--- config.mk ---
export PLATFORM = asap7
export DESIGN_NAME = m72_pic
export DESIGN_NICKNAME = d
export VERILOG_FILES = /design/src/rtl/m72_pic.sv
export SDC_FILE = /design/constraint.sdc
export NUM_CORES = 1
export LEC_CHECK = 0
export ABC_AREA = 0
export BUFFER_PORTS_ARGS = -buffer_cell BUFx2_ASAP7_75t_R
export CAP_MARGIN = 30
export CORE_ASPECT_RATIO = 1.1
export CORE_MARGIN = 1
export CORE_UTILIZATION = 45
export CORNER = TC
export CTS_CLUSTER_SIZE = 40
export DETAILED_ROUTE_END_ITERATION = 12
export PLACE_DENSITY_LB_ADDON = 0.1
export SYNTH_ARGS = -nofsm -noshare
export SYNTH_HDL_FRONTEND = slang
export SYNTH_SLANG_ARGS = --single-unit
--- constraint.sdc ---
# times in ps, capacitances in fF
create_clock -name clock -period 280 [get_ports clock]
set_input_delay 42 -clock clock [delete_from_list [all_inputs] [get_ports clock]]
set_output_delay 42 -clock clock [all_outputs]
set_load 10 [all_outputs]
--- src/rtl/m72_pic.sv ---
// Single-controller programmable interrupt controller: edge-triggered IRR, IMR mask, fully nested ISR.
// Define M72_PIC_AUTO_EOI_EN to build the auto-EOI variant (ISR never set, EOI writes ignored).
module m72_pic #(
    parameter int         NUM_IRQ      = 8,
    parameter logic [7:0] VEC_BASE_RST = 8'h20
) (
    input  logic               clock,
    input  logic               reset_n,
    input  logic               cs,
    input  logic               we,
    input  logic [1:0]         addr,
    input  logic [7:0]         din,
    output logic [7:0]         dout,
    input  logic [NUM_IRQ-1:0] irq_in,
    output logic               intr,
    input  logic               inta,
    output logic [7:0]         vector,
    output logic               vec_valid
);

    typedef enum logic {ST_IDLE, ST_ACK} state_t;

    state_t             state_reg, state_next;
    logic [NUM_IRQ-1:0] irq_prev_reg, irq_arm_reg;
    logic [NUM_IRQ-1:0] irr_reg, irr_next;
    logic [NUM_IRQ-1:0] isr_reg, isr_next;
    logic [NUM_IRQ-1:0] imr_reg;
    logic [7:0]         base_reg;
    logic [7:0]         vector_reg, vector_next;
    logic               inta_prev_reg, inta_arm_reg;
    logic               intr_reg;

    logic [NUM_IRQ-1:0] irq_edge, pending, isr_low, below, qual, win_onehot;
    logic [2:0]         win;
    logic               inta_rise, ack_fire, eoi;
    logic [7:0]         imr_pad, irr_pad, isr_pad;

    // Arm bits block edges from sources that were already high when reset was applied.
    generate
        for (genvar gi = 0; gi < NUM_IRQ; gi++) begin : g_edge
            assign irq_edge[gi] = irq_in[gi] & ~irq_prev_reg[gi] & irq_arm_reg[gi];
        end
    endgenerate

    assign inta_rise = inta & ~inta_prev_reg & inta_arm_reg;
    assign pending   = irr_reg & ~imr_reg;
    assign isr_low   = isr_reg & (~isr_reg + NUM_IRQ'(1));
`ifdef M72_PIC_AUTO_EOI_EN
    assign below     = '1;
`else
    // Bits strictly below the highest-priority in-service level; all ones when ISR is empty.
    assign below     = isr_low - NUM_IRQ'(1);
`endif
    assign qual       = pending & below;
    assign win_onehot = qual & (~qual + NUM_IRQ'(1));
    assign eoi        = cs && we && (addr == 2'd2);

    always_comb begin
        win = 3'd0;
        for (int i = NUM_IRQ - 1; i >= 0; i--) begin
            if (qual[i]) win = 3'(i);
        end
    end

    always_comb begin
        state_next = state_reg;
        case (state_reg)
            ST_IDLE: if (inta_rise) state_next = ST_ACK;
            ST_ACK:  if (!inta)     state_next = ST_IDLE;
            default:                state_next = ST_IDLE;
        endcase
    end

    always_comb begin
        ack_fire  = (state_reg == ST_IDLE) && inta_rise;
        vec_valid = (state_reg == ST_ACK);
    end

    always_comb begin
        irr_next = irr_reg;
        if (ack_fire) irr_next = irr_next & ~win_onehot;
        irr_next = irr_next | irq_edge;

`ifdef M72_PIC_AUTO_EOI_EN
        isr_next = '0;
`else
        isr_next = isr_reg;
        if (ack_fire) isr_next = isr_next | win_onehot;
        if (eoi)      isr_next = isr_next & ~(isr_next & (~isr_next + NUM_IRQ'(1)));
`endif

        vector_next = vector_reg;
        if (ack_fire) vector_next = base_reg + ((|qual) ? {5'b0, win} : 8'd7);
    end

    always_ff @(posedge clock) begin
        if (!reset_n) begin
            state_reg     <= ST_IDLE;
            irq_prev_reg  <= '0;
            irq_arm_reg   <= ~irq_in;
            inta_prev_reg <= 1'b0;
            inta_arm_reg  <= ~inta;
            irr_reg       <= '0;
            isr_reg       <= '0;
            imr_reg       <= '1;
            base_reg      <= VEC_BASE_RST & 8'hF8;
            vector_reg    <= 8'h00;
            intr_reg      <= 1'b0;
        end else begin
            state_reg     <= state_next;
            irq_prev_reg  <= irq_in;
            irq_arm_reg   <= irq_arm_reg | ~irq_in;
            inta_prev_reg <= inta;
            inta_arm_reg  <= inta_arm_reg | ~inta;
            irr_reg       <= irr_next;
            isr_reg       <= isr_next;
            vector_reg    <= vector_next;
            intr_reg      <= |qual;
            if (cs && we && addr == 2'd0) imr_reg  <= din[NUM_IRQ-1:0];
            if (cs && we && addr == 2'd1) base_reg <= {din[7:3], 3'b000};
        end
    end

    always_comb begin
        imr_pad = 8'h00;
        irr_pad = 8'h00;
        isr_pad = 8'h00;
        imr_pad[NUM_IRQ-1:0] = imr_reg;
        irr_pad[NUM_IRQ-1:0] = irr_reg;
        isr_pad[NUM_IRQ-1:0] = isr_reg;
        case (addr)
            2'd0:    dout = imr_pad;
            2'd1:    dout = irr_pad;
            2'd2:    dout = isr_pad;
            default: dout = 8'hFF;
        endcase
    end

    assign intr   = intr_reg;
    assign vector = vector_reg;

endmodule

--- asap7_excerpts/config.mk ---
# From asap7/config.mk (excerpt)
# The design's config.mk overrides what is set with ?=.
export DONT_USE_CELLS          = *x1p*_ASAP7* *xp*_ASAP7*
export DONT_USE_CELLS          += SDF* ICG*
export IO_PLACER_H             ?= M4
export IO_PLACER_V             ?= M5
export MIN_ROUTING_LAYER       ?= M2
export MIN_CLK_ROUTING_LAYER   ?= M4
export MAX_ROUTING_LAYER       ?= M7
--- asap7_excerpts/tech.lef ---
# From asap7/lef/asap7_tech_1x_201209.lef (excerpt)
LAYER M2
  TYPE ROUTING ;
  DIRECTION HORIZONTAL ;
  WIDTH 0.018 ;
  PITCH 0.045 0.036 ;
END M2
LAYER M3
  TYPE ROUTING ;
  DIRECTION VERTICAL ;
  PITCH 0.036 ;
  WIDTH 0.018 ;
END M3
LAYER M4
  TYPE ROUTING ;
  DIRECTION HORIZONTAL ;
  PITCH 0.048 ;
  WIDTH 0.024 ;
END M4
LAYER M5
  TYPE ROUTING ;
  DIRECTION VERTICAL ;
  PITCH 0.048 ;
  WIDTH 0.024 ;
END M5
LAYER M6
  TYPE ROUTING ;
  DIRECTION HORIZONTAL ;
  PITCH 0.064 ;
  WIDTH 0.032 ;
END M6
LAYER M7
  TYPE ROUTING ;
  DIRECTION VERTICAL ;
  PITCH 0.064 ;
  WIDTH 0.032 ;
  TYPE ROUTING ;
  DIRECTION VERTICAL ;
END M7
# From asap7/lef/asap7sc7p5t_28_R_1x_220121a.lef (excerpt)
SITE asap7sc7p5t
  CLASS CORE ;
  SIZE 0.054 BY 0.270 ;
END asap7sc7p5t
--- asap7_excerpts/setRC.tcl ---
# From asap7/setRC.tcl (excerpt)
# kohm/um and fF/um, for estimates until the routed wires are extracted.
set_layer_rc -layer M2 -resistance 4.62311E-02 -capacitance 1.84542E-01
set_layer_rc -layer M3 -resistance 3.63251E-02 -capacitance 1.53955E-01
set_layer_rc -layer M4 -resistance 2.03083E-02 -capacitance 1.89434E-01
set_layer_rc -layer M5 -resistance 1.93005E-02 -capacitance 1.71593E-01
set_layer_rc -layer M6 -resistance 1.18619E-02 -capacitance 1.76146E-01
set_layer_rc -layer M7 -resistance 1.25311E-02 -capacitance 1.47030E-01
set_wire_rc -signal -resistance 3.23151E-02 -capacitance 1.73323E-01
set_wire_rc -clock -resistance 5.13971E-02 -capacitance 1.44549E-01
--- asap7_excerpts/cells.lib ---
/* Parts of the Liberty data used for synthesis and timing (excerpt, values as in the source). It
   holds, for a selection of cell families, the type with the most instances after synthesis of the
   first run. It also covers part of the worst setup path after layout of the first run. Some of
   that path's arcs have their delay table, with only the index points near the path's slews and
   loads. Where several tables fit an arc's edges, the slowest sets its delay; tables that set no
   delay on this path are left out. Units and nominal conditions, the same in each file, are given
   once. Other cells, attributes and tables are omitted. */
/* asap7/lib/NLDM/asap7sc7p5t_INVBUF_RVT_TT_nldm_220122.lib.gz */
library (asap7sc7p5t_INVBUF_RVT_TT_nldm_211120) {
  delay_model : table_lookup;
  capacitive_load_unit (1,ff);
  leakage_power_unit : "1pW";
  time_unit : "1ps";
  voltage_unit : "1V";
  input_threshold_pct_fall : 50;
  input_threshold_pct_rise : 50;
  nom_temperature : 25;
  nom_voltage : 0.7;
  output_threshold_pct_fall : 50;
  output_threshold_pct_rise : 50;
  slew_lower_threshold_pct_fall : 10;
  slew_lower_threshold_pct_rise : 10;
  slew_upper_threshold_pct_fall : 90;
  slew_upper_threshold_pct_rise : 90;
  operating_conditions (PVT_0P7V_25C) {
    process : 1;
    temperature : 25;
    voltage : 0.7;
  }
  cell (INVx1_ASAP7_75t_R) {
    area : 0.04374;
    leakage_power () {
      value : 51.1588;
    }
    pin (Y) {
      direction : output;
      function : "!A";
      max_capacitance : 46.08;
    }
    pin (A) {
      direction : input;
      capacitance : 0.619928;
    }
  }
}
/* asap7/lib/NLDM/asap7sc7p5t_OA_RVT_TT_nldm_211120.lib.gz */
library (asap7sc7p5t_OA_RVT_TT_nldm_211120) {
  lu_table_template (delay_template_7x7_x1) {
    variable_1 : input_net_transition;
    variable_2 : total_output_net_capacitance;
  }
  cell (OA33x2_ASAP7_75t_R) {
    area : 0.1458;
    pin (Y) {
      direction : output;
      function : "(A1 * B1) + (A1 * B2) + (A1 * B3) + (A2 * B1) + (A2 * B2) + (A2 * B3) + (A3 * B1) + (A3 * B2) + (A3 * B3)";
      max_capacitance : 92.16;
      timing () {
        related_pin : "B2";
        timing_sense : positive_unate;
        timing_type : combinational;
        when : "(A1 * !A2 * !A3 * !B1 * !B3)";
        cell_rise (delay_template_7x7_x1) {
          index_1 ("10, 20, 40");
          index_2 ("1.44, 2.88, 5.76");
          values ( \
            "26.1885, 30.0513, 36.6207", \
            "29.4544, 33.2954, 39.8645", \
            "35.6043, 39.4589, 46.2483" \
          );
        }
      }
    }
    pin (A1) {
      direction : input;
      capacitance : 0.515753;
    }
    pin (A2) {
      direction : input;
      capacitance : 0.48583;
    }
    pin (A3) {
      direction : input;
      capacitance : 0.550441;
    }
    pin (B1) {
      direction : input;
      capacitance : 0.548862;
    }
    pin (B2) {
      direction : input;
      capacitance : 0.529477;
    }
    pin (B3) {
      direction : input;
      capacitance : 0.585068;
    }
  }
}
/* asap7/lib/NLDM/asap7sc7p5t_SEQ_RVT_TT_nldm_220123.lib */
library (asap7sc7p5t_SEQ_RVT_TT_nldm_220123) {
  lu_table_template (delay_template_7x7) {
    variable_1 : input_net_transition;
    variable_2 : total_output_net_capacitance;
  }
  cell (DFFHQNx1_ASAP7_75t_R) {
    area : 0.2916;
    leakage_power () {
      value : 229.737;
    }
    pin (QN) {
      direction : output;
      function : "IQN";
      max_capacitance : 46.08;
    }
    pin (CLK) {
      direction : input;
      capacitance : 0.474736;
    }
    pin (D) {
      direction : input;
      capacitance : 0.558822;
    }
    ff (IQN,IQNN) {
      clocked_on : "CLK";
      next_state : "!D";
    }
  }
  cell (DFFHQNx2_ASAP7_75t_R) {
    area : 0.30618;
    pin (QN) {
      direction : output;
      function : "IQN";
      max_capacitance : 92.16;
      timing () {
        related_pin : "CLK";
        timing_sense : non_unate;
        timing_type : rising_edge;
        cell_fall (delay_template_7x7) {
          index_1 ("20, 40");
          index_2 ("5.76, 11.52");
          values ( \
            "77.445, 91.1746", \
            "83.1076, 96.8401" \
          );
        }
      }
    }
    pin (CLK) {
      direction : input;
      capacitance : 0.474859;
    }
    pin (D) {
      direction : input;
      capacitance : 0.559029;
    }
    ff (IQN,IQNN) {
      clocked_on : "CLK";
      next_state : "!D";
    }
  }
}
/* asap7/lib/NLDM/asap7sc7p5t_SIMPLE_RVT_TT_nldm_211120.lib.gz */
library (asap7sc7p5t_SIMPLE_RVT_TT_nldm_211120) {
  lu_table_template (delay_template_7x7_x1) {
    variable_1 : input_net_transition;
    variable_2 : total_output_net_capacitance;
  }
  cell (AND2x2_ASAP7_75t_R) {
    area : 0.08748;
    leakage_power () {
      value : 149.786;
    }
    pin (Y) {
      direction : output;
      function : "(A * B)";
      max_capacitance : 92.16;
    }
    pin (A) {
      direction : input;
      capacitance : 0.483326;
    }
    pin (B) {
      direction : input;
      capacitance : 0.526322;
    }
  }
  cell (AND4x2_ASAP7_75t_R) {
    area : 0.11664;
    pin (Y) {
      direction : output;
      function : "(A * B * C * D)";
      max_capacitance : 92.16;
      timing () {
        related_pin : "A";
        timing_sense : positive_unate;
        timing_type : combinational;
        cell_rise (delay_template_7x7_x1) {
          index_1 ("10, 20");
          index_2 ("2.88, 5.76");
          values ( \
            "38.5448, 46.2172", \
            "41.0881, 48.7521" \
          );
        }
      }
    }
    pin (A) {
      direction : input;
      capacitance : 0.594102;
    }
    pin (B) {
      direction : input;
      capacitance : 0.551155;
    }
    pin (C) {
      direction : input;
      capacitance : 0.548683;
    }
    pin (D) {
      direction : input;
      capacitance : 0.565816;
    }
  }
  cell (NAND2x1_ASAP7_75t_R) {
    area : 0.08748;
    leakage_power () {
      value : 91.2355;
    }
    pin (Y) {
      direction : output;
      function : "(!A) + (!B)";
      max_capacitance : 46.08;
    }
    pin (A) {
      direction : input;
      capacitance : 0.990183;
    }
    pin (B) {
      direction : input;
      capacitance : 0.990331;
    }
  }
  cell (NAND2x2_ASAP7_75t_R) {
    area : 0.1458;
    pin (Y) {
      direction : output;
      function : "(!A) + (!B)";
      max_capacitance : 92.16;
      timing () {
        related_pin : "B";
        timing_sense : negative_unate;
        timing_type : combinational;
        cell_rise (delay_template_7x7_x1) {
          index_1 ("40, 80");
          index_2 ("1.44, 2.88");
          values ( \
            "17.9853, 22.6464", \
            "24.4276, 30.8978" \
          );
        }
      }
    }
    pin (A) {
      direction : input;
      capacitance : 1.92205;
    }
    pin (B) {
      direction : input;
      capacitance : 2.03952;
    }
  }
  cell (OR2x2_ASAP7_75t_R) {
    area : 0.08748;
    pin (Y) {
      direction : output;
      function : "(A) + (B)";
      max_capacitance : 92.16;
      timing () {
        related_pin : "B";
        timing_sense : positive_unate;
        timing_type : combinational;
        cell_rise (delay_template_7x7_x1) {
          index_1 ("20, 40, 80");
          index_2 ("1.44, 2.88");
          values ( \
            "22.9323, 26.2979", \
            "28.5069, 31.9444", \
            "36.1369, 39.7059" \
          );
        }
      }
    }
    pin (A) {
      direction : input;
      capacitance : 0.506717;
    }
    pin (B) {
      direction : input;
      capacitance : 0.520764;
    }
  }
}
### Word-level counts from Yosys, hierarchy flattened

Index checks and enable logic that the tools add are counted.

| word-level totals | value |
|---|---|
| bits in registers | 57 |
| output and inout bits | 18 |

| cells by class | value |
|---|---|
| add/subtract/negate cells | 5 |
| equality and inequality tests | 2 |
| muxes and demuxes | 18 |
| bitwise operators | 47 |
| reductions and logical operators | 7 |

Operator list:

| kind | count |
|---|---|
| 8-bit AND | 7 |
| 8-bit inverter | 7 |
| 8-bit 2-to-1 mux | 4 |
| 3-bit 2-to-1 mux | 9 |
| 8-bit by 1-bit adder with 8-bit output (second input constant) | 3 |
| 8-bit bitwise OR | 3 |
| 8-bit one-hot mux with 3 select lines | 1 |
| 1-bit AND | 18 |
| 1-bit inverter | 11 |
| 8-bit by 3-bit adder with 8-bit output | 1 |
| 8-bit OR reduction | 1 |
| 8-bit by 1-bit subtractor with 8-bit output (second input constant) | 1 |
| 1-bit logical AND | 5 |
| 1-bit 2-to-1 mux | 3 |
| 2-bit by 1-bit equality test with 1-bit output (second input constant) | 1 |
| 2-bit equality test (second input constant) | 1 |
| 2-bit logical NOT | 1 |
| 1-bit one-hot mux with 2 select lines | 1 |
| 1-bit bitwise OR | 1 |

### Depth between registers and ports, before layout

Gate-level depths: netlist of the first run.

| depth | value |
|---|---|
| depth in word-level cells | 16 |
| mapped depth | 7 |
| gate-level depth less buffers | 6 |

### Least setup slack after synthesis of the first run

OpenSTA, ideal clock, no wires.

| path | value |
|---|---|
| path type | flip-flop to flip-flop |
| start | register isr_reg[0], in the netlist isr_pad[0] |
| end | register isr_reg[6], in the netlist isr_pad[6] |
| library setup time | 20.1 ps |
| data arrival time | 262.8 ps |
| required time | 259.9 ps |
| path slack | -2.9 ps |
| stages on the path, launching flop included | 7 |
| path buffers | 0 |
| clock period less this slack | 282.9 ps |
| path through | DFFHQNx1 -> NAND2x2 -> OR5x1 -> AND4x2 -> AND4x1 -> OR2x2 -> OA211x2 |

| on the way | value |
|---|---|
| cells in the longest elaborated chain, start to end | 16 |

Ends and longest elaborated chain:

| element | line | text |
|---|---|---|
| start: declaration | 26 | `logic [NUM_IRQ-1:0] isr_reg, isr_next;` |
| start signal: assignment | 116 | `isr_reg <= isr_next;` |
| 8-bit inverter | 47 | `assign isr_low = isr_reg & (~isr_reg + NUM_IRQ'(1));` |
| 8-bit by 1-bit adder with 8-bit output | 47 |  |
| 8-bit AND | 47 |  |
| 8-bit by 1-bit subtractor with 8-bit output | 52 | `assign below = isr_low - NUM_IRQ'(1);` |
| 8-bit AND | 54 | `assign qual = pending & below;` |
| 8-bit inverter | 55 | `assign win_onehot = qual & (~qual + NUM_IRQ'(1));` |
| 8-bit by 1-bit adder with 8-bit output | 55 |  |
| 8-bit AND | 55 |  |
| 8-bit bitwise OR | 88 | `if (ack_fire) isr_next = isr_next \| win_onehot;` |
| 8-bit 2-to-1 mux (*) | 88 |  |
| 8-bit inverter | 89 | `if (eoi) isr_next = isr_next & ~(isr_next & (~isr_next + NUM_IRQ'(1)));` |
| 8-bit by 1-bit adder with 8-bit output | 89 |  |
| 8-bit AND | 89 |  |
| 8-bit inverter | 89 |  |
| 8-bit AND | 89 |  |
| 8-bit 2-to-1 mux (*) | 89 |  |

Mark *: on every way between the ends. The rest lies on a longest branch, timed or not.
A chain may end at the register's enable or synchronous reset.

### Final worst setup path of the first run

Ends and elaborated chain as after synthesis.

### Cells and area after synthesis of the first run, for the excerpt's cell types

Cells by type:

| cell type | count | area (um^2) |
|---|---|---|
| DFFHQNx1 | 57 | 16.621 |
| INVx1 | 41 | 1.793 |
| AND2x2 | 28 | 2.449 |
| NAND2x1 | 26 | 2.274 |
| OR2x2 | 14 | 1.225 |
| AND4x2 | 2 | 0.233 |
| NAND2x2 | 1 | 0.146 |
| OA33x2 | 1 | 0.146 |
| other types (26) | 126 | 13.370 |
| total | 296 | 38.258 |

### Slew, load and delay along the final worst setup path of the first run

With extracted wires. A load is pins plus wire; the timer also models wire resistance, so a delay can differ from the table's value at that load.

| launch | value |
|---|---|
| path type | flip-flop to flip-flop |
| launch clock arrival | 62.4 ps |

Arc by arc:

| cell type | timing arc | edges | wire delay to the input (ps) | slew at the input (ps) | fanout | load (fF) | arc delay (ps) |
|---|---|---|---|---|---|---|---|
| DFFHQNx2 | CLK to QN | rise to fall | 0.0 | 31.4 | 5 | 5.81 | 80.6 |
| NAND2x2 | B to Y | fall to rise | 0.5 | 41.3 | 4 | 2.54 | 21.7 |
| OA33x2 | B2 to Y | rise to rise | 0.1 | 24.5 | 3 | 2.27 | 32.9 |
| AND4x2 | A to Y | rise to rise | 0.4 | 16.8 | 5 | 3.81 | 42.4 |
| AND4x1 | D to Y | rise to rise | 0.8 | 28.4 | 2 | 1.33 | 36.7 |
| OR2x2 | B to Y | rise to rise | 0.1 | 20.1 | 2 | 1.68 | 23.5 |
| OA211x2 | B to Y | rise to rise | 0.2 | 12.1 | 1 | 0.67 | 26.5 |

| at the end point | value |
|---|---|
| data arrival time | 328.7 ps |
| required time | 329.3 ps |
| path slack | 0.6 ps |

==> results.yml, run 1 <==
run_status:
  status: "finished, final reports clean"
routing:
  wl_per_cell_um: 1.63
  dr.pass1.iters: 4
  ant_nets: 0
  viasPerCell: 6.15
  routed_wl_um: 748
  drt_iter0_markers: 62
  num_vias: 2822
  drc: 0
yosys:
  syn_inst: 296
  synthFlopType: "DFFHQNx1"
  ys_ff_latch: 57
  postSynthAreaPerCell_um2: 0.129
  synth_nets: 319
  ys_types: 34
  async_flop_share_pct: 0
  yosysSeqAreaShare_pct: 43.4
  synth_warnings: 1
  syn_area_um2: 38.3
worst_setup_path:
  crit_slowest_cell: "DFFHQNx2"
  rrSetupSlack_ps: 0.6
  start_kind: "flip-flop"
  crit_chain: "NAND2x2, OA33x2, AND4x2, AND4x1, OR2x2, OA211x2"
  path_delay_family: "simple AND/OR/NAND/NOR gates"
  cp_slowest_stage_delay_ps: 81
  crit_fanout: 5
  cp_num_buf_inv: 0
  cp.arrival_ps: 329
  rr_endpoint: "isr_pad[6]"
  reg2reg_from: "isr_pad[0]"
  required_ps: 329
  r2r_cells: 6
  critPathCaptureType: "flip-flop"
  path_class: "reg2reg"
place:
  gp_congestion: 0.560
  portBuffers: 40
  dp_cells: 417
  placed_area_um2: 44.4
  detailed_place_hpwl_um: 554
power_and_ir_drop:
  p_leak_nw: 46.7
  power.density_mw_per_mm2: 12200
  clock_power_share_pct: 39.5
  p_int_w: 0.000440
  peakVddDrop_uv: 3720
  switchingPower_w: 0.000157
  switching_share_pct: 26.3
  p_seq_share_pct: 43.4
  combPwrFrac_pct: 17.1
sta:
  setup_viol: 0
  hold_viol: 0
  maxSlewViolCount: 0
  clock.fmax_mhz: 3580
  rsz0062_at_grt: "true"
  max-slew-margin-rel_pct: 58.4
  min_period_over_period_pct: 99.8
  fin_tns_setup_ps: 0
  tightestPinTransition_ps: 133
  min_period_ps: 279
  finalClockSkew_ps: 5.61
clocking:
  clock-sinks: 57
  cts-htree-levels: 3
  cts_buffers: 9
  tritoncts: "done"
  clk_pin_slew_ps: 32
  cts_buffer_depth: 2
  insertion_delay_ps: 63
  clockRootBuffer: "BUFx2"
die:
  io_pins: 41
  core_um2: 82.7
  die_h_um: 11.7
  rows: 35
  start_util_pct: 46.3
  dieWidth_um: 10.8
  die-area_um2: 126
hold_path:
  min_path_cells: 2
  hp-class: "in2reg"
  hold_start: "din[4]"
  worstHoldEndpoint: "base_reg[4]"
finish:
  drive_above_1_share_pct: 47.3
  nets: 407
  area_growth_pct: 27.8
  instances_no_fill: 459
  diodes: 0
  final_area_um2: 48.9
job:
  maxCapViolations: 0
grt:
  globalRoute.totalOverflow: 0
  grt.total_usage_pct: 7.70
  grt_pass1_vias: 2674
  grt_pass1_wl_um: 1200
  grt_max_degree: 27
## per-layer routing
metal | wire length (um) | part of all wire [%] | GRT usage [%]
M2 | 292 | 39 | 15.5
M3 | 373 | 50 | 15.8
M4 | 47 | 6.3 | 2.75
M5 | 35 | 4.7 | 3.58
M6 | 0 | 0 | 0
M7 | 0 | 0 | 0
## layout by cell type (no fill, tap or decap), types with 4 or more instances in the layout
cell type / Yosys / routed
AND2x2: 28 / 27
AND3x1: 17 / 17
AND4x1: 4 / 4
AO21x1: 23 / 23
AOI22x1: 8 / 8
BUFx2: 9 / 60
BUFx3: 1 / 33
DFFHQNx1: 57 / 55
INVx1: 41 / 41
NAND2x1: 26 / 26
NOR2x1: 6 / 6
OA211x2: 13 / 13
OA21x2: 12 / 12
OAI21x1: 9 / 9
OR2x2: 14 / 14
OR4x1: 4 / 4
## through the flow
| stage | hold WS, ps | worst slack [ps] | util, % | total power, W |
|---|---|---|---|---|
| floorplan | 36.3 | 0.173 | - | 0.000340 |
| finish | 7.41 | 0.637 | 59.2 | 0.000597 |
| global placement | 51.3 | 5.80 | 53.7 | 0.000362 |
| global route | 1.25 | -7.70 | 59.2 | 0.000613 |
| detailed placement | 51.7 | 3.37 | 53.7 | 0.000362 |
| CTS | 0.236 | 0.905 | 58.4 | 0.000596 |
## cells by family (layout without fill, tap and decap cells)
group / after synthesis / count (layout) / share of synthesized area (%)
DFF: 57 / 57 / 43.4
and+or+nand+nor: 109 / 109 / 26.3
buffers and inverters: 54 / 147 / 7.32
AOI/OAI and AO/OA: 76 / 76 / 23.0
## power by group through the flow
stage	Combinational (W)	Clock, W	Sequential [W]
2_1_floorplan	0.0000707	0	0.000269
3_5_place_dp	0.0000915	0	0.000271
3_3_place_gp	0.0000912	0	0.000270
5_1_grt	0.000107	0.000247	0.000260
6_report	0.000102	0.000236	0.000259
4_1_cts	0.0000992	0.000237	0.000259
## what timing repair did
action,4_1_cts,5_1_grt
setup buffers,5,4
gates resized for setup,5,8
endpoints found under the hold margin,17,1
endpoints found under the setup margin,9,11
hold buffers,16,1
pin swaps,2,0
## worst reg2reg max path: cells and delay by family (launching register included)
family / cells / stage delay [ps]
AOI/OAI and AO/OA: 2 / 60
DFF: 1 / 81
and+or+nand+nor: 4 / 126
## cells in the mapped netlist, types with 2 or more instances
cell,instances,share of area [%]
AND3x1,17,3.9
OA21x2,12,3.2
OR3x1,3,0.69
OA211x2,13,4.0
INVx2,2,0.30
AO21x1,23,5.3
NAND2x1,26,5.9
OR4x1,4,1.1
DFFHQNx1,57,43
INVx1,41,4.7
AND4x2,2,0.61
OAI21x1,9,2.7
AOI211x1,2,0.91
AND2x2,28,6.4
AOI22x1,8,3.0
OAI22x1,2,0.76
BUFx2,9,1.7
NOR2x1,6,1.4
AND4x1,4,1.1
OR2x2,14,3.2
## how the worst max path moves through the flow
stage	slack (ps)	cells past startpoint	from	end
2_1_floorplan	0.2	6	isr_pad[0]	isr_pad[6]
3_3_place_gp	6	6	isr_pad[2]	isr_pad[7]
3_5_place_dp	3	6	isr_pad[2]	isr_pad[7]
4_1_cts	0.9	6	isr_pad[1]	isr_pad[6]
5_1_grt	-8	6	isr_pad[0]	isr_pad[6]
6_report	0.6	6	isr_pad[0]	isr_pad[6]
## area by class of cell
| type | count | area, um2 |
|---|---|---|
| Sequential cell | 57 | 16.7 |
| Multi-Input combinational cell | 185 | 18.9 |
| Clock inverter | 1 | 0.0729 |
| Fill cell | 470 | 33.8 |
| Clock buffer | 15 | 2.13 |
| Timing Repair Buffer | 88 | 7.20 |
| Tap cell | 70 | 2.04 |
| Inverter | 43 | 1.91 |
Power figures use the tool's default switching activity.
==> run 2, diff against run 1 <==
--- a/config.mk
+++ b/config.mk
@@ -5,7 +5,7 @@
 export SDC_FILE = /design/constraint.sdc
 export NUM_CORES = 1
 export LEC_CHECK = 0
-export ABC_AREA = 0
+export ABC_AREA = 1
 export BUFFER_PORTS_ARGS = -buffer_cell BUFx2_ASAP7_75t_R
 export CAP_MARGIN = 30
 export CORE_ASPECT_RATIO = 1.1
==> run 2 against run 1 <==
Hold slack got worse by 0.12 ps. Via count decreased by 1.0%. Highest routed layer unchanged. Critical path depth increased by 6. Sequential power about the same. Cell area decreased by 0.60%. Non-clock buffer count decreased by 6. Core utilization decreased by 2.7 points. Routed wire length decreased by 1.9%. Final cell count increased by 2.4%. Flip-flop and latch count unchanged. Clock skew decreased by 1.4 ps. Worst setup slack improved by 5.0 ps.
==> results.yml, run 2 <==
clocking:
  clockRootBuffer: "BUFx2"
  cts_buffer_depth: 2
  clk_pin_slew_ps: 27
  clock-sinks: 57
  insertion_delay_ps: 61
  cts_buffers: 9
  cts-htree-levels: 3
  tritoncts: "done"
routing:
  ant_nets: 0
  routed_wl_um: 734
  num_vias: 2793
  wl_m3_um: 356
  wl_per_cell_um: 1.56
  dr.pass1.iters: 3
  drt_iter0_markers: 43
  viasPerCell: 5.94
  dr_wl_m4_um: 34
  m2_length_um: 313
  drc: 0
yosys:
  ys_ff_latch: 57
  ys_types: 28
  yosysMostFrequentCell: "INVx1"
  synth_nets: 333
  postSynthAreaPerCell_um2: 0.127
  synthFlopType: "DFFHQNx1"
  synth.top_cell.area_share_pct: 42.3
  syn_inst: 310
  yosysSeqAreaShare_pct: 42.3
  async_flop_share_pct: 0
  synth_area_leaders: "DFFHQNx1 (42%), OA21x2 (8.8%), INVx1 (6.6%)"
  netlist_top_cells_count: "INVx1 (59), DFFHQNx1 (57), OA21x2 (34), NOR2x1 (24), AO21x1 (20)"
  syn_area_um2: 39.3
  synth_top_area_cell: "DFFHQNx1"
  synth_warnings: 1
die:
  start_util_pct: 45.7
  rows: 36
  core_um2: 86.1
  die_h_um: 11.8
  dieWidth_um: 10.9
  io_pins: 41
  die-area_um2: 129
sta:
  tightestPinTransition_ps: 97.1
  setup_viol: 0
  hold_viol: 0
  clock.fmax_mhz: 3640
  maxSlewViolCount: 0
  whs_ps: 7.29
  max-slew-margin-rel_pct: 69.7
  rsz0062_at_grt: "true"
  min_period_ps: 274
  finalClockSkew_ps: 4.24
  min_period_over_period_pct: 98.0
worst_setup_path:
  required_ps: 328
  critPathCaptureType: "flip-flop"
  cp.arrival_ps: 322
  path_class: "reg2reg"
  crit_fanout: 6
  start_kind: "flip-flop"
power_and_ir_drop:
  power.density_mw_per_mm2: 10400
  peakVddDrop_uv: 2700
  total_power_w: 0.000506
  p_leak_nw: 43.5
grt:
  grt_max_degree: 35
  grt_pass1_vias: 2657
  globalRoute.totalOverflow: 0
  grt_pass1_wl_um: 1200
  grt.total_usage_pct: 7.44
finish:
  area_growth_pct: 23.6
  layout_commonest_cell: "BUFx2"
  final_cell_mix: "BUFx2 (68), DFFHQNx1 (57), INVx1 (55)"
  instances_no_fill: 470
  drive_above_1_share_pct: 43.2
  fillCellCount: 508
  diodes: 0
  nets: 418
hold_path:
  hp-class: "in2reg"
place:
  gp_congestion: 0.564
  portBuffers: 40
  detailed_place_hpwl_um: 561
  dp_cells: 424
run_status:
  status: "finished, final reports clean"
job:
  maxCapViolations: 0
## run 2: changes by cell type after synthesis, moves of 10 or more
cell	before	now
AND2x2	28	18
NAND2x1	26	13
OR2x2	14	1
AOI21x1	1	12
OA211x2	13	1
NOR2x1	6	24
INVx1	41	59
OA21x2	12	34
## run 2: path summary, 6_finish.rpt
check	end	from	slack, ps	cells after the start
setup / recovery	isr_pad[7]	isr_pad[0]	6	12
hold / removal	inta_arm_reg	inta	7	3
setup reg to reg	isr_pad[7]	isr_pad[0]	6	12
hold reg to reg	irq_arm_reg[4]	irq_arm_reg[4]	51	1
## run 2: area by class of cell
| cell class | instances | area [um2] | share of cell area, % |
|---|---|---|---|
| Multi-Input combinational cell | 182 | 19.4 | 40.0 |
| Sequential cell | 57 | 16.6 | 34.2 |
| Timing Repair Buffer | 82 | 6.47 | 13.3 |
| Inverter | 63 | 2.89 | 5.94 |
| Tap cell | 72 | 2.10 | 4.32 |
| Clock buffer | 14 | 1.11 | 2.28 |
## run 2: cells by family after synthesis
kind of cell	synth area share (%)
AOI/OAI and AO/OA	26.4
DFF	42.3
buffers and inverters	8.71
and+or+nand+nor	22.6
## run 2: what timing repair did
item | CTS | global route
hold buffers | 9 | 12
pin swaps | 0 | 6
setup endpoints to repair | 3 | 10
resized for setup | 3 | 9
gates cloned | 0 | 0
setup buffers | 2 | 9
hold endpoints to repair | 17 | 12
## run 2: power breakdown
part / internal [W] / switching (W)
logic: 0.0000451 / 0.0000650
registers: 0.000254 / 0.00000794
clock network: 0.0000553 / 0.0000789
## run 2: worst max-delay path: stages (launching register included)
cell	delay, ps
DFFHQNx1	60
BUFx3	26
NAND2x2	19
NOR2x2	19
NAND2x2	21
INVx2	12
NOR2x2	14
NAND2x2	19
INVx2	14
NAND2x1	12
OAI21x1	15
NAND2x1	12
AOI21x1	15
## run 2: per-stage QoR
step	utilization (%)	worst slack [ps]	setup TNS, ps	cell area, um2
2_1_floorplan	-	20.5	0	39.3
3_3_place_gp	51.8	14.8	0	44.6
3_5_place_dp	51.8	11.7	0	44.6
4_1_cts	54.1	0.420	0	46.6
5_1_grt	56.5	-6.89	-12.9	48.6
6_report	56.5	5.60	0	48.6
## run 2: per-layer routing
layer	global-route usage, %	vias to the layer above	share of wire [%]
M6	0	0	0
M3	14.9	84	49
M2	16.0	1508	43
M1	-	1170	-
M5	3.59	0	4.1
M7	0	-	0
M4	1.94	31	4.6
==> run 3, diff against run 2 <==
--- a/config.mk
+++ b/config.mk
@@ -15,6 +15,7 @@
 export CTS_CLUSTER_SIZE = 40
 export DETAILED_ROUTE_END_ITERATION = 12
 export PLACE_DENSITY_LB_ADDON = 0.1
+export REMOVE_ABC_BUFFERS = 1
 export SYNTH_ARGS = -nofsm -noshare
 export SYNTH_HDL_FRONTEND = slang
 export SYNTH_SLANG_ARGS = --single-unit
==> constraint.sdc (replaced) <==
# times in ps, capacitances in fF
create_clock -name clock -period 280 [get_ports clock]
set_input_delay 56 -clock clock [delete_from_list [all_inputs] [get_ports clock]]
set_output_delay 56 -clock clock [all_outputs]
set_load 10 [all_outputs]
==> run 3 against run 2 <==
Non-clock buffer count shrank 3. Die area is the same. Critical path type is now reg2out. Critical path depth shrank 8. First-iteration DRC count shrank 14%. Global-route usage shrank 0.18 points.
==> results.yml, run 3 (synthesized netlist as in run 2, its figures left out) <==
worst_setup_path:
  cp.arrival_ps: 222
  reg2reg_from: "isr_pad[0]"
  required_ps: 224
  path_class: "reg2out"
  crit_fanout: 2
  crit_chain: "INVx1, OA21x2, AO221x1, BUFx6f"
  r2r_cells: 12
  critPathCaptureType: "primary output"
  rr_endpoint: "isr_pad[7]"
  rrSetupSlack_ps: 5
  crit_slowest_cell: "DFFHQNx1"
  start_kind: "flip-flop"
  cp_slowest_stage_delay_ps: 60
finish:
  area_growth_pct: 25.5
  drive_above_1_share_pct: 44.1
  diodes: 0
  final_area_um2: 49.4
  instances_no_fill: 469
  layout_commonest_cell: "DFFHQNx1"
  final_cell_mix: "DFFHQNx1 (57), BUFx2 (53), INVx1 (52)"
  nets: 415
power_and_ir_drop:
  peakVddDrop_uv: 2740
  combPwrFrac_pct: 21.0
  p_seq_share_pct: 48.9
  switching_share_pct: 29.8
  p_leak_nw: 45.8
  p_int_w: 0.000376
  clock_power_share_pct: 30.1
  switchingPower_w: 0.000159
  power.density_mw_per_mm2: 10800
sta:
  rsz0062_at_grt: "true"
  setup_viol: 0
  min_period_ps: 278
  max-slew-margin-rel_pct: 72.2
  maxSlewViolCount: 0
  hold_viol: 0
  clock.fmax_mhz: 3590
  min_period_over_period_pct: 99.4
  finalClockSkew_ps: 5.09
  tightestPinTransition_ps: 88.8
clocking:
  cts_buffer_depth: 2
  tritoncts: "done"
  cts_buffers: 9
  clk_pin_slew_ps: 29
  clockRootBuffer: "BUFx2"
  insertion_delay_ps: 63
  cts-htree-levels: 3
  clock-sinks: 57
routing:
  wl_per_cell_um: 1.49
  drc: 0
  viasPerCell: 5.79
  drt_iter0_markers: 37
  routed_wl_um: 701
  dr.pass1.iters: 4
  num_vias: 2716
  ant_nets: 0
place:
  gp_congestion: 0.544
  detailed_place_hpwl_um: 547
  portBuffers: 40
  dp_cells: 425
  placed_area_um2: 44.8
grt:
  grt_max_degree: 35
  grt_pass1_wl_um: 1170
  grt_pass1_vias: 2618
  grt.total_usage_pct: 7.27
  globalRoute.totalOverflow: 0
die:
  rows: 36
  core_um2: 86.1
  io_pins: 41
  die_h_um: 11.8
  dieWidth_um: 10.9
  start_util_pct: 45.7
  die-area_um2: 129
hold_path:
  worstHoldEndpoint: "base_reg[6]"
  min_path_cells: 2
  hold_start: "din[6]"
  hp-class: "in2reg"
job:
  maxCapViolations: 0
run_status:
  status: "finished, final reports clean"
[run 3: metal layers]
| metal | vias up | share of wire [%] | routed length [um] | global-route usage [%] |
|---|---|---|---|---|
| M7 | - | 0 | 0 | 0 |
| M6 | 0 | 0 | 0 | 0 |
| M5 | 0 | 3.3 | 23 | 3.36 |
| M4 | 29 | 6.7 | 47 | 2.64 |
| M3 | 109 | 48 | 337 | 14.4 |
| M2 | 1412 | 42 | 292 | 15.3 |
| M1 | 1166 | - | - | - |
[run 3: timing repair]
action	CTS	global route
setup buffers	9	11
pin swaps	0	8
hold buffers	7	2
hold endpoints to repair	7	2
setup endpoints to repair	7	12
resized for setup	19	11
[run 3: power groups by stage]
stage / logic [W] / registers [W] / clock network [W]
2_1_floorplan: 0.0000750 / 0.000271 / 0
3_3_place_gp: 0.000101 / 0.000272 / 0
3_5_place_dp: 0.000102 / 0.000272 / 0
4_1_cts: 0.000110 / 0.000261 / 0.000163
5_1_grt: 0.000117 / 0.000262 / 0.000172
6_report: 0.000112 / 0.000262 / 0.000161
[run 3: worst max path at each step]
stage,start,end,slack [ps],depth (start not counted)
after floorplan,vec_valid,irr_pad[7],20,9
after global placement,inta,irr_pad[7],13,10
after detailed placement,inta,irr_pad[7],11,10
after CTS,isr_pad[0],dout[0],0.06,4
after global routing,irr_pad[5],dout[5],-11,4
final,irr_pad[5],dout[5],2,4
[run 3: per-stage QoR]
stage          TNS, ps  setup WS, ps  util [%]  total power, W  hold WS, ps
3_5_place_dp         0          11.0      52.0        0.000374         51.8
5_1_grt          -48.2         -10.6      57.4        0.000552         5.66
4_1_cts              0        0.0638      55.6        0.000534        0.642
6_report             0          1.62      57.4        0.000535         13.7
2_1_floorplan        0          20.2         -        0.000346         49.4
3_3_place_gp         0          13.0      52.0        0.000373         51.1
[run 3: worst max-delay path: cells and delay by family (launching register included)]
kind | cells | cell delay [ps]
flops | 1 | 60
compound gates | 2 | 59
buf+inv | 2 | 40
[run 3: final cells by class]
class / count / area (um2)
Clock buffer: 15 / 1.36
Clock inverter: 1 / 0.0729
Fill cell: 495 / 36.7
Inverter: 63 / 2.93
Multi-Input combinational cell: 182 / 19.5
Sequential cell: 57 / 16.6
Tap cell: 72 / 2.10
Timing Repair Buffer: 79 / 6.82
